### config.mk
export PLATFORM = ihp-sg13g2
export DESIGN_NAME = keypad_entry
export DESIGN_NICKNAME = d
export VERILOG_FILES = /design/src/rtl/keypad_entry.sv
export SDC_FILE = /design/constraint.sdc
export NUM_CORES = 1
export LEC_CHECK = 0
export ABC_AREA = 0
export BUFFER_PORTS_ARGS = -buffer_cell sg13g2_buf_2
export CAP_MARGIN = 40
export CORE_MARGIN = 22
export CORE_UTILIZATION = 50
export CTS_CLUSTER_DIAMETER = 50
export DETAILED_ROUTE_END_ITERATION = 6
export PLACE_DENSITY = 0.7
export REMOVE_ABC_BUFFERS = 1
export SLEW_MARGIN = 25
export SYNTH_ARGS = -nofsm -noshare
export SYNTH_HDL_FRONTEND = slang
export SYNTH_SLANG_ARGS = --single-unit
### constraint.sdc
create_clock -name clk -period 3.5 [get_ports clk]
set_clock_uncertainty 0.2 [all_clocks]
set_input_delay 0.525 -clock clk [delete_from_list [all_inputs] [get_ports clk]]
set_output_delay 0.525 -clock clk [all_outputs]
set_load 0.03 [all_outputs]
### src/rtl/keypad_entry.sv
// keypad_entry: 4x4 matrix keypad scanner with scan-level debounce and a 4-digit entry register.
// Optional build macro KEYPAD_CLEAR_KEY_EN: key C clears the digits instead of being shifted in.
module keypad_entry #(
  parameter int SCAN_DIV  = 25000,
  parameter int DEB_SCANS = 4
) (
  input  logic       clk,
  input  logic       clr,
  input  logic [3:0] row,
  output logic [3:0] col,
  output logic [3:0] dig1,
  output logic [3:0] dig2,
  output logic [3:0] dig3,
  output logic [3:0] dig4,
  output logic       key_valid,
  output logic [3:0] key_code
);
  localparam int DW = $clog2(SCAN_DIV);
  localparam int CW = $clog2(DEB_SCANS + 1);
  localparam logic [DW-1:0] DWELL_LAST = DW'(SCAN_DIV - 1);
  localparam logic [CW-1:0] DEB_FULL   = CW'(DEB_SCANS);

  localparam logic [1:0] ST_IDLE     = 2'd0;
  localparam logic [1:0] ST_DEBOUNCE = 2'd1;
  localparam logic [1:0] ST_HELD     = 2'd2;

  logic [3:0]    row_s1_q, row_s2_q;
  logic [DW-1:0] dwell_q, dwell_d;
  logic [1:0]    col_idx_q, col_idx_d;
  logic [1:0]    hits_q, hits_d;
  logic [3:0]    scan_code_q, scan_code_d;
  logic [1:0]    state_q, state_d;
  logic [3:0]    cand_q, cand_d;
  logic [CW-1:0] cnt_q, cnt_d;
  logic [3:0]    dig1_q, dig1_d, dig2_q, dig2_d, dig3_q, dig3_d, dig4_q, dig4_d;
  logic          key_valid_q, key_valid_d;
  logic [3:0]    key_code_q, key_code_d;

  logic [3:0]    low;
  logic [2:0]    nlows;
  logic [1:0]    low_idx;
  logic [2:0]    hits_sum;
  logic [1:0]    hits_new;
  logic [3:0]    code_new;
  logic          sample;
  logic          scan_end;
  logic          accept;
  logic [3:0]    acc_code;
  logic [CW-1:0] cnt_inc;

  function automatic logic [3:0] key_at(input logic [1:0] c, input logic [1:0] r);
    logic [3:0] k;
    case ({c, r})
      4'h0: k = 4'h1;  4'h1: k = 4'h4;  4'h2: k = 4'h7;  4'h3: k = 4'h0;
      4'h4: k = 4'h2;  4'h5: k = 4'h5;  4'h6: k = 4'h8;  4'h7: k = 4'hF;
      4'h8: k = 4'h3;  4'h9: k = 4'h6;  4'hA: k = 4'h9;  4'hB: k = 4'hE;
      4'hC: k = 4'hA;  4'hD: k = 4'hB;  4'hE: k = 4'hC;  default: k = 4'hD;
    endcase
    return k;
  endfunction

  // Column scan: accumulate low rows over the four column samples; hits saturates at 2 (MULTI).
  always_comb begin
    low     = ~row_s2_q;
    nlows   = {2'b0, low[0]} + {2'b0, low[1]} + {2'b0, low[2]} + {2'b0, low[3]};
    low_idx = 2'd0;
    for (int i = 3; i >= 0; i--) begin
      if (low[i]) low_idx = 2'(i);
    end
    hits_sum    = {1'b0, hits_q} + nlows;
    hits_new    = (hits_sum > 3'd1) ? 2'd2 : hits_sum[1:0];
    code_new    = (hits_q == 2'd0 && nlows == 3'd1) ? key_at(col_idx_q, low_idx) : scan_code_q;
    sample      = (dwell_q == DWELL_LAST);
    scan_end    = sample && (col_idx_q == 2'd3);
    dwell_d     = sample ? '0 : dwell_q + DW'(1);
    col_idx_d   = sample ? col_idx_q + 2'd1 : col_idx_q;
    hits_d      = hits_q;
    scan_code_d = scan_code_q;
    if (sample) begin
      hits_d      = scan_end ? 2'd0 : hits_new;
      scan_code_d = code_new;
    end
  end

  always_comb begin
    state_d  = state_q;
    cand_d   = cand_q;
    cnt_d    = cnt_q;
    accept   = 1'b0;
    acc_code = cand_q;
    cnt_inc  = cnt_q + CW'(1);
    if (scan_end) begin
      case (state_q)
        ST_IDLE: begin
          if (hits_new == 2'd1) begin
            cand_d = code_new;
            if (DEB_SCANS == 1) begin
              accept   = 1'b1;
              acc_code = code_new;
              state_d  = ST_HELD;
              cnt_d    = '0;
            end else begin
              state_d = ST_DEBOUNCE;
              cnt_d   = CW'(1);
            end
          end
        end
        ST_DEBOUNCE: begin
          if (hits_new == 2'd1 && code_new == cand_q) begin
            if (cnt_inc == DEB_FULL) begin
              accept  = 1'b1;
              state_d = ST_HELD;
              cnt_d   = '0;
            end else begin
              cnt_d = cnt_inc;
            end
          end else begin
            state_d = ST_IDLE;
            cnt_d   = '0;
          end
        end
        ST_HELD: begin
          if (hits_new == 2'd0) begin
            if (cnt_inc == DEB_FULL) begin
              state_d = ST_IDLE;
              cnt_d   = '0;
            end else begin
              cnt_d = cnt_inc;
            end
          end else begin
            cnt_d = '0;
          end
        end
        default: begin
          state_d = ST_IDLE;
          cnt_d   = '0;
        end
      endcase
    end
  end

  always_comb begin
    key_valid_d = accept;
    key_code_d  = accept ? acc_code : key_code_q;
    dig1_d = dig1_q;
    dig2_d = dig2_q;
    dig3_d = dig3_q;
    dig4_d = dig4_q;
`ifdef KEYPAD_CLEAR_KEY_EN
    if (accept && acc_code == 4'hC) begin
      dig1_d = 4'h0;
      dig2_d = 4'h0;
      dig3_d = 4'h0;
      dig4_d = 4'h0;
    end else if (accept) begin
      dig1_d = dig2_q;
      dig2_d = dig3_q;
      dig3_d = dig4_q;
      dig4_d = acc_code;
    end
`else
    if (accept) begin
      dig1_d = dig2_q;
      dig2_d = dig3_q;
      dig3_d = dig4_q;
      dig4_d = acc_code;
    end
`endif
  end

  always_ff @(posedge clk) begin
    if (clr) begin
      row_s1_q    <= 4'hF;
      row_s2_q    <= 4'hF;
      dwell_q     <= '0;
      col_idx_q   <= 2'd0;
      hits_q      <= 2'd0;
      scan_code_q <= 4'h0;
      state_q     <= ST_IDLE;
      cand_q      <= 4'h0;
      cnt_q       <= '0;
      dig1_q      <= 4'h0;
      dig2_q      <= 4'h0;
      dig3_q      <= 4'h0;
      dig4_q      <= 4'h0;
      key_valid_q <= 1'b0;
      key_code_q  <= 4'h0;
    end else begin
      row_s1_q    <= row;
      row_s2_q    <= row_s1_q;
      dwell_q     <= dwell_d;
      col_idx_q   <= col_idx_d;
      hits_q      <= hits_d;
      scan_code_q <= scan_code_d;
      state_q     <= state_d;
      cand_q      <= cand_d;
      cnt_q       <= cnt_d;
      dig1_q      <= dig1_d;
      dig2_q      <= dig2_d;
      dig3_q      <= dig3_d;
      dig4_q      <= dig4_d;
      key_valid_q <= key_valid_d;
      key_code_q  <= key_code_d;
    end
  end

  assign col       = ~(4'b0001 << col_idx_q);
  assign dig1      = dig1_q;
  assign dig2      = dig2_q;
  assign dig3      = dig3_q;
  assign dig4      = dig4_q;
  assign key_valid = key_valid_q;
  assign key_code  = key_code_q;
endmodule

* After elaboration in Yosys (flattened, before gate mapping)
Memory sizes are Yosys's and may differ from the RTL's.
Cells that the tools add are included.
** Cells by class
- $add $sub $neg :: 7
- $lt $le $gt $ge :: 1
- Equal/unequal tests :: 12
- Shift-type cells :: 1
- Muxes and demuxes :: 22
- Bitwise logic cells :: 2
- Reductions and logical operators :: 10
** Operator list (count)
- $mux 2 :: 11
- $add 15x1->15 const B :: 1
- $eq 15x15->1 const B :: 1
- $mux 3 :: 4
- $pmux 3 s3 :: 1
- $not 4->4 :: 2
- $logic_not 2->1 :: 3
- $ne 2x2->1 const B :: 3
- $pmux 2 s3 :: 1
- $reduce_and 5->1 :: 1
- $eq 2x1->1 const B :: 2
- $eq 2x2->1 const B :: 2
- $eq 4x4->1 :: 1
- $mux 1 :: 4
- $mux 4 :: 1
- $shl 1x2->4 const A :: 1
- $add 2x1->3 :: 1
- $add 2x3->3 :: 1
- $add 3x1->3 :: 1
- $add 3x1->3 const B :: 1
- $eq 3x1->1 const B :: 1
- $eq 3x3->1 const B :: 1
- $gt 3x1->1 const B :: 1
- $logic_and 1x1->1 :: 3
- 6 further kinds :: 6
** Word-level totals
- Bits in registers :: 57
- ROM bits :: 64
- Bits of input ports :: 6
- Logic and storage cells :: 70
- Memories :: 1
** Memories
- (name not given) :: depth 16, bits a word 4, rd ports 1, clocked after memory_dff 0, write ports 0, line 53 : case ({c, r})

* Logic depth before layout (Yosys ltp)
Gate-level depths: netlist of the first run.
- Depth after elaboration :: 12
- Gate-level depth with buffers :: 12

* Worst setup path after synthesis of the first run
Ideal clock, no wire load.
- Kind :: reg-to-reg
- From :: register col_idx_q[0]
- To :: register state_q[1]
- Setup time :: 133 ps
- Arrival :: 1488 ps
- Required time :: 3167 ps
- Path slack :: 1679 ps
- Stages on the path, launching flop included :: 11
- Clock period less this slack :: 1821 ps
- Cell sequence :: dfrbpq_1 > buf_2 > nand2_1 > nor2_1 > a21oi_1 > mux2_1 > a221oi_1 > nand4_1 > buf_4 > o21ai_1 > a221oi_1
** Between the ends
- Word-level cells in the longest chain between the ends :: 6
** RTL lines
- start, declared :: line 29 : logic [1:0] col_idx_q, col_idx_d;
- start signal, assigned :: line 192 : col_idx_q <= col_idx_d;
- $mem_v2 16x4
- $mux 4 :: line 72 : code_new = (hits_q == 2'd0 && nlows == 3'd1) ? key_at(col_idx_q, low_idx) : scan_code_q;
- $eq 4x4->1 :: line 109 : if (hits_new == 2'd1 && code_new == cand_q) begin
- $logic_and 1x1->1 :: line 109
- $ne 3x3->1 (no source line) or $mux 2 (tied branches)
- $reduce_and 5->1 (no source line) or $pmux 2 s3 (tied branches)
- end signal, assigned :: line 195 : state_q <= state_d;
- end, declared :: line 32 : logic [1:0] state_q, state_d;
Parallel ways exist; a longest one is shown, timed or not.
A chain may end at the register's enable or synchronous reset.

* Worst setup path after layout of the first run
- From :: register dwell_q[11]
- To :: register dig1_q[2] (netlist: dig1[2])
** Between the ends
- Word-level cells in the longest chain between the ends :: 3
** RTL lines
- start, declared :: line 28 : logic [DW-1:0] dwell_q, dwell_d;
- start signal, assigned :: line 191 : dwell_q <= dwell_d;
- $eq 15x15->1 :: line 73 : sample = (dwell_q == DWELL_LAST);
- $logic_and 1x1->1 :: line 74 : scan_end = sample && (col_idx_q == 2'd3);
- $mux 1 :: line 92 : if (scan_end) begin
- end signal, assigned :: line 198 : dig1_q <= dig1_d;
- end, declared :: line 35 : logic [3:0] dig1_q, dig1_d, dig2_q, dig2_d, dig3_q, dig3_d, dig4_q, dig4_d;
Every way passes these cells.

==> results of run 1 <==
per-layer routing:
metal | track usage, % | routed length [µm] | share of wire, % | vias to the layer above
Metal1 | - | - | - | 1489
Metal2 | 16.6 | 5650 | 57 | 1199
Metal3 | 9.04 | 4100 | 41 | 42
Metal4 | 0.158 | 223 | 2.2 | 2
Metal5 | 0 | 21 | 0.21 | -
power by group:
part / switching (µW) / total, µW / internal [µW]
registers: 2.85 / 883 / 880
logic: 34.7 / 54.1 / 19.4
clock network: 195 / 545 / 350
worst paths after layout:
| kind | end | slack [ns] | depth (start not counted) | start |
|---|---|---|---|---|
| worst max register to register | dig1[2] | 1.01 | 10 | dwell_q[11] |
| worst min-delay path | row_s2_q[3] | 0.08 | 1 | row_s1_q[3] |
| worst min register to register | row_s2_q[3] | 0.08 | 1 | row_s1_q[3] |
| worst max-delay path | dig1[2] | 1.01 | 10 | dwell_q[11] |
sequential cells by signal, indices dropped and copies added, names as in the netlist:
name         cells
dig2             4
row_s1_q         4
col_idx_q        2
state_q          2
key_valid        1
cnt_q            3
dwell_q         15
hits_q           2
dig3             4
key_code         4
acc_code         4
row_s2_q         4
scan_code_q      4
dig1             4
layout make-up:
type                            count  area [µm²]  area share [%]
Inverter                           18        98.0            1.42
Multi-Input combinational cell    272        2690            39.0
Clock inverter                      7        38.1           0.554
Timing Repair Buffer               56         461            6.70
Clock buffer                       17         392            5.69
Sequential cell                    57        2790            40.6
Tie cell                           57         414            6.01
cells by family (layout without fill, tap and decap cells):
| group | count (synthesis) | count (layout) | synth area share, % |
|---|---|---|---|
| AO/OA/AOI/OAI | 86 | 86 | 14.5 |
| buffers and inverters | 42 | 98 | 6.20 |
| XOR/XNOR | 20 | 20 | 4.96 |
| other | 1 | 57 | 0.124 |
| multiplexers | 3 | 3 | 0.931 |
| AND/OR/NAND/NOR | 163 | 163 | 25.6 |
| flip-flops | 57 | 57 | 47.7 |
Yosys cell counts (all sizes together):
library cell | instances | share of area, %
a21o | 5 | 1.1
a21oi | 38 | 6.0
a221oi | 6 | 1.5
a22oi | 6 | 1.1
and2 | 7 | 1.1
and3 | 9 | 2.0
and4 | 3 | 0.74
buf | 24 | 4.5
dfrbpq | 57 | 48
inv | 18 | 1.7
mux2 | 3 | 0.93
nand2 | 21 | 2.7
nand2b | 12 | 2.0
nand3 | 23 | 3.6
nand3b | 4 | 0.87
nand4 | 8 | 1.5
nor2 | 39 | 4.8
nor2b | 9 | 1.5
nor3 | 10 | 1.6
nor4 | 5 | 1.3
o21ai | 31 | 4.8
or2 | 12 | 1.9
or3 | 1 | 0.22
tiehi | 1 | 0.12
xnor2 | 12 | 3.0
xor2 | 8 | 2.0
metrics by stage:
step	hold WS, ns	util [%]	instance area, µm²	setup slack, ns	cells
final	0.0810	60.2	6880	1.01	484
after global routing	0.0916	60.2	6880	0.784	484
after CTS	0.0808	60.2	6880	0.993	484
after detailed placement	0.0723	56.4	6450	1.02	460
after global placement	0.0624	56.4	6450	1.07	460
after floorplan	0.0495	-	5990	1.04	404
==> results.tsv, run 1 <==
stage	metric	value	unit
cts	Clock transition at path regs	0.03	ns
synthesis	cell area after synthesis	5850	µm²
critical_path	Critical-path top delay cell	nor4_1	
final_layout	ANT cells	0	
detailed_routing	Total Wirelength	9.99	mm
synthesis	Yosys reg bits	57	
critical_path	Crit Path Class	reg -> reg	
floorplan	tap cells	0	
cts	post-CTS setup repair buffer count	0	
global_routing	first-pass GRT wire length	16.6	mm
pwr	Power Dens Cells	215	nW/µm²
detailed_routing	Pre-Repair DR Iteration Count	4	
pwr	maximum vdd drop	1.96	mV
final_layout	fin nets	485	
synthesis	cell count after synthesis	372	
floorplan	initial core utilization	51.2	%
pwr	Leak Pwr	0.314	µW
sta	slew at the pin closest to its max-slew limit	0.487	ns
worst_hold_path	worst hold path type	reg -> reg	
synthesis	YS warnings	1	
floorplan	total core area	11400	µm²
final_layout	commonest cells after routing, fill and taps aside	dfrbpq_1 (57), tiehi (57), nor2_1 (39), a21oi_1 (37), o21ai_1 (31)	
detailed_routing	Routed Antenna Nets	0	
critical_path	crit path DAT	2.50	ns
floorplan	die extent in y	152	µm
job	max cap viols	0	
final_layout	share of layout cells above drive strength 1	11.0	%
floorplan	full die area	23200	µm²
synthesis	register area share after synthesis	47.7	%
global_routing	Tot GR Track Use	6.22	%
run_status	failing checks	max-fanout violations	
pwr	Total Power	1480	µW
run_status	status	finished, violations left	
cts	Max Buffers Root-to-Sink	2	
synthesis	Post-Syn Area per Cell	15.7	µm²
cts	Clock Root Buffer	buf_4	
place	input/output buffers	30	
cts	Resize count post-CTS	0	
cts	H-tree depth	4	
detailed_routing	Detailed Route Iter0 Violations	133	
cts	CTS tree	built	
sta	max-fanout violation count	1	
cts	number of buffers inserted during clock tree synthesis	17	
critical_path	Data required, critical path	3.51	ns
critical_path	CP bufs+invs	3	
sta	RSZ-0062 raised after global routing	false	
critical_path	crit-path max FO	8	
synthesis	Cell variety after synth	34	
global_routing	gr ovfl total	0	
cts	hold buffer count at CTS	0	
cts	Clock Latency Late Sink	0.33	ns
cts	Sink Count	57	
sta	Tcrit/Tclk final	71.2	%
sta	crit path time final	2.49	ns
place	hpwl dp	7.62	mm
critical_path	Top delay family on crit path	simple AND/OR/NAND/NOR gates	
global_routing	initial antenna violation count	0	
sta	Slew headroom	80.6	%
sta	max-slew violations	0	
detailed_routing	detailed-route via count	2732	
detailed_routing	# DRC	0	
floorplan	die width	152	µm
sta	Final Setup Violations	0	
sta	fmax	401	MHz
global_routing	vias in the first global route	2782	
floorplan	Ports	31	
global_routing	pin count of the biggest net entering global routing	17	
critical_path	crit end category	register	
sta	final hold violations	0	
floorplan	placement row count	28	
detailed_routing	Via density	5.64	
critical_path	cell breakdown of the critical path	nor4_1 -> nand4_1 -> nor4_1 -> buf_1 -> inv_1 -> nor2_1 -> nand2_1 -> buf_1 -> o21ai_1 -> a21oi_1	
sta	final setup TNS	0	ns
final_layout	Layout area overhead	17.6	%
place	GP Congestion	0.497	
critical_path	max incr delay on CP	0.42	ns
final_layout	fillers	630	
critical_path	Setup crit start kind	register	
detailed_routing	Avg WL per Cell	20.6	µm
(Power assumes the default switching activity.)
==> run 2: changes to the inputs <==
clock period = 2.6 ns   (was 3.5 ns; I/O delays follow)
==> results.tsv, run 2 (synthesis gave the netlist of run 1 again) <==
stage	metric	value	unit
run_status	status	finished, violations left	
run_status	failing checks	max-fanout violations	
global_routing	initial antenna violation count	0	
critical_path	worst r2r path cells	11	
critical_path	crit-path max FO	8	
pwr	Leak Pwr	0.312	µW
job	max cap viols	0	
detailed_routing	Routed Antenna Nets	0	
final_layout	commonest cells after routing, fill and taps aside	dfrbpq_1 (57), tiehi (57), nor2_1 (39), a21oi_1 (37), o21ai_1 (31)	
global_routing	first-pass GRT wire length	16.7	mm
sta	crit path time final	2.34	ns
cts	Max Buffers Root-to-Sink	2	
sta	max-fanout violation count	1	
sta	fmax	427	MHz
sta	final setup TNS	0	ns
final_layout	Biggest register	dwell_q	
floorplan	die width	152	µm
detailed_routing	Avg WL per Cell	20.2	µm
cts	post-CTS setup repair buffer count	0	
detailed_routing	Pre-Repair DR Iteration Count	4	
place	GP Congestion	0.497	
final_layout	share of layout cells above drive strength 1	10.9	%
critical_path	max incr delay on CP	0.23	ns
critical_path	Top delay family on crit path	compound AO/OA/AOI/OAI gates	
floorplan	die extent in y	152	µm
global_routing	global-route Metal2 utilization	16.4	%
detailed_routing	Via density	5.76	
global_routing	Tot GR Track Use	6.25	%
global_routing	gr ovfl total	0	
cts	Clock transition at path regs	0.03	ns
floorplan	tap cells	0	
global_routing	vias in the first global route	2816	
critical_path	Setup crit start kind	register	
cts	Resize count post-CTS	0	
global_routing	pin count of the biggest net entering global routing	17	
floorplan	placement row count	28	
detailed_routing	Total Wirelength	9.81	mm
final_layout	Largest register FFs	15	
detailed_routing	Detailed Route Iter0 Violations	149	
global_routing	Metal3 Usage GRT	9.42	%
critical_path	CP bufs+invs	3	
cts	Clock Root Buffer	buf_4	
critical_path	Critical R2R Launch	row_s2_q[1]	
sta	setup ws final	0.257	ns
cts	number of buffers inserted during clock tree synthesis	17	
critical_path	Crit Path Class	reg -> reg	
critical_path	reg-to-reg slack, setup	0.26	ns
floorplan	full die area	23200	µm²
worst_hold_path	worst hold path type	in -> reg	
cts	hold buffer count at CTS	0	
sta	max-slew violations	0	
critical_path	Critical-path top delay cell	mux2_1	
sta	slew at the pin closest to its max-slew limit	0.319	ns
global_routing	routing usage on Metal4	0	%
floorplan	total core area	11400	µm²
critical_path	Data required, critical path	2.61	ns
pwr	Power Dens Cells	289	nW/µm²
place	dpl ws	0.301	ns
final_layout	ANT cells	0	
critical_path	crit end category	register	
critical_path	crit path DAT	2.35	ns
detailed_routing	detailed-route via count	2798	
worst_hold_path	Worst Hold Path EP	row_s1_q[2]	
worst_hold_path	hold_sp	row[2]	
sta	Tcrit/Tclk final	90.1	%
cts	Sink Count	57	
final_layout	fin nets	487	
place	hpwl dp	7.55	mm
critical_path	cell breakdown of the critical path	buf_1 -> and3_1 -> a22oi_1 -> a21oi_2 -> mux2_1 -> a221oi_1 -> nand4_1 -> buf_1 -> buf_1 -> o21ai_1 -> a21oi_1	
pwr	Comb power frac	3.7	%
sta	RSZ-0062 raised after global routing	false	
global_routing	layer carrying the most global-route usage	Metal2	
sta	Slew headroom	87.3	%
sta	Final Setup Violations	0	
final_layout	Layout area overhead	18.4	%
pwr	Clock power frac	36.8	%
pwr	Switch Pwr	314	µW
pwr	sequential group share of total power	59.5	%
critical_path	crit-path most repeated cell	buf_1	
floorplan	Ports	31	
pwr	maximum vdd drop	4.02	mV
cts	CTS tree	built	
place	input/output buffers	30	
cts	H-tree depth	4	
pwr	Pint	1680	µW
cts	Clock Latency Late Sink	0.33	ns
sta	final hold violations	0	
floorplan	initial core utilization	51.2	%
critical_path	reg-to-reg endpoint	dig2[1]	
worst_hold_path	hold depth	2	
pwr	Switching Fraction	15.7	%
detailed_routing	# DRC	0	
==> run 2: worst max path at each step <==
stage,start,to,depth (start not counted)
2_1_floorplan,row_s2_q[2],state_q[0],8
3_3_place_gp,row_s2_q[1],dig2[1],11
3_5_place_dp,row_s2_q[1],dig2[2],11
4_1_cts,row_s2_q[1],dig2[2],11
5_1_grt,row_s2_q[2],dig2[2],11
6_report,row_s2_q[1],dig2[1],11
==> run 2: area by class of cell <==
type / instances / area [µm²]
Inverter: 18 / 98.0
Multi-Input combinational cell: 272 / 2690
Clock buffer: 17 / 392
Fill cell: 626 / 4510
Timing Repair Buffer: 58 / 503
Tie cell: 57 / 414
Clock inverter: 7 / 38.1
Sequential cell: 57 / 2790
==> run 2: worst reg2reg max path: cells and delay by family (launching register included) <==
family / cells / stage delay (ns)
AO/OA/AOI/OAI: 5 / 0.67
buffers and inverters: 3 / 0.54
AND/OR/NAND/NOR: 2 / 0.37
multiplexers: 1 / 0.23
flip-flops: 1 / 0.22
==> run 2: metal layers <==
metal / up-vias / routed length [µm]
Metal1: 1490 / -
Metal2: 1237 / 5240
Metal3: 71 / 4160
Metal4: 0 / 415
Metal5: - / 0
==> run 2: power by group through the flow <==
stage | sequential, µW | combinational (µW) | clock, µW
2_1_floorplan | 1200 | 47.0 | 0
3_3_place_gp | 1200 | 69.3 | 0
3_5_place_dp | 1200 | 69.4 | 0
4_1_cts | 1190 | 69.7 | 755
5_1_grt | 1190 | 83.9 | 795
6_report | 1190 | 74.0 | 735
==> run 2: metrics by stage <==
step	power (µW)	cells	hold slack (ns)	utilization (%)	instance area (µm²)
6_report	2000	486	0.0263	60.6	6920
5_1_grt	2070	486	0.00123	60.6	6920
4_1_cts	2010	483	0.00812	60.1	6870
3_5_place_dp	1270	459	0.0708	56.4	6440
3_3_place_gp	1270	459	0.0597	56.4	6440
2_1_floorplan	1250	404	0.0495	-	5990
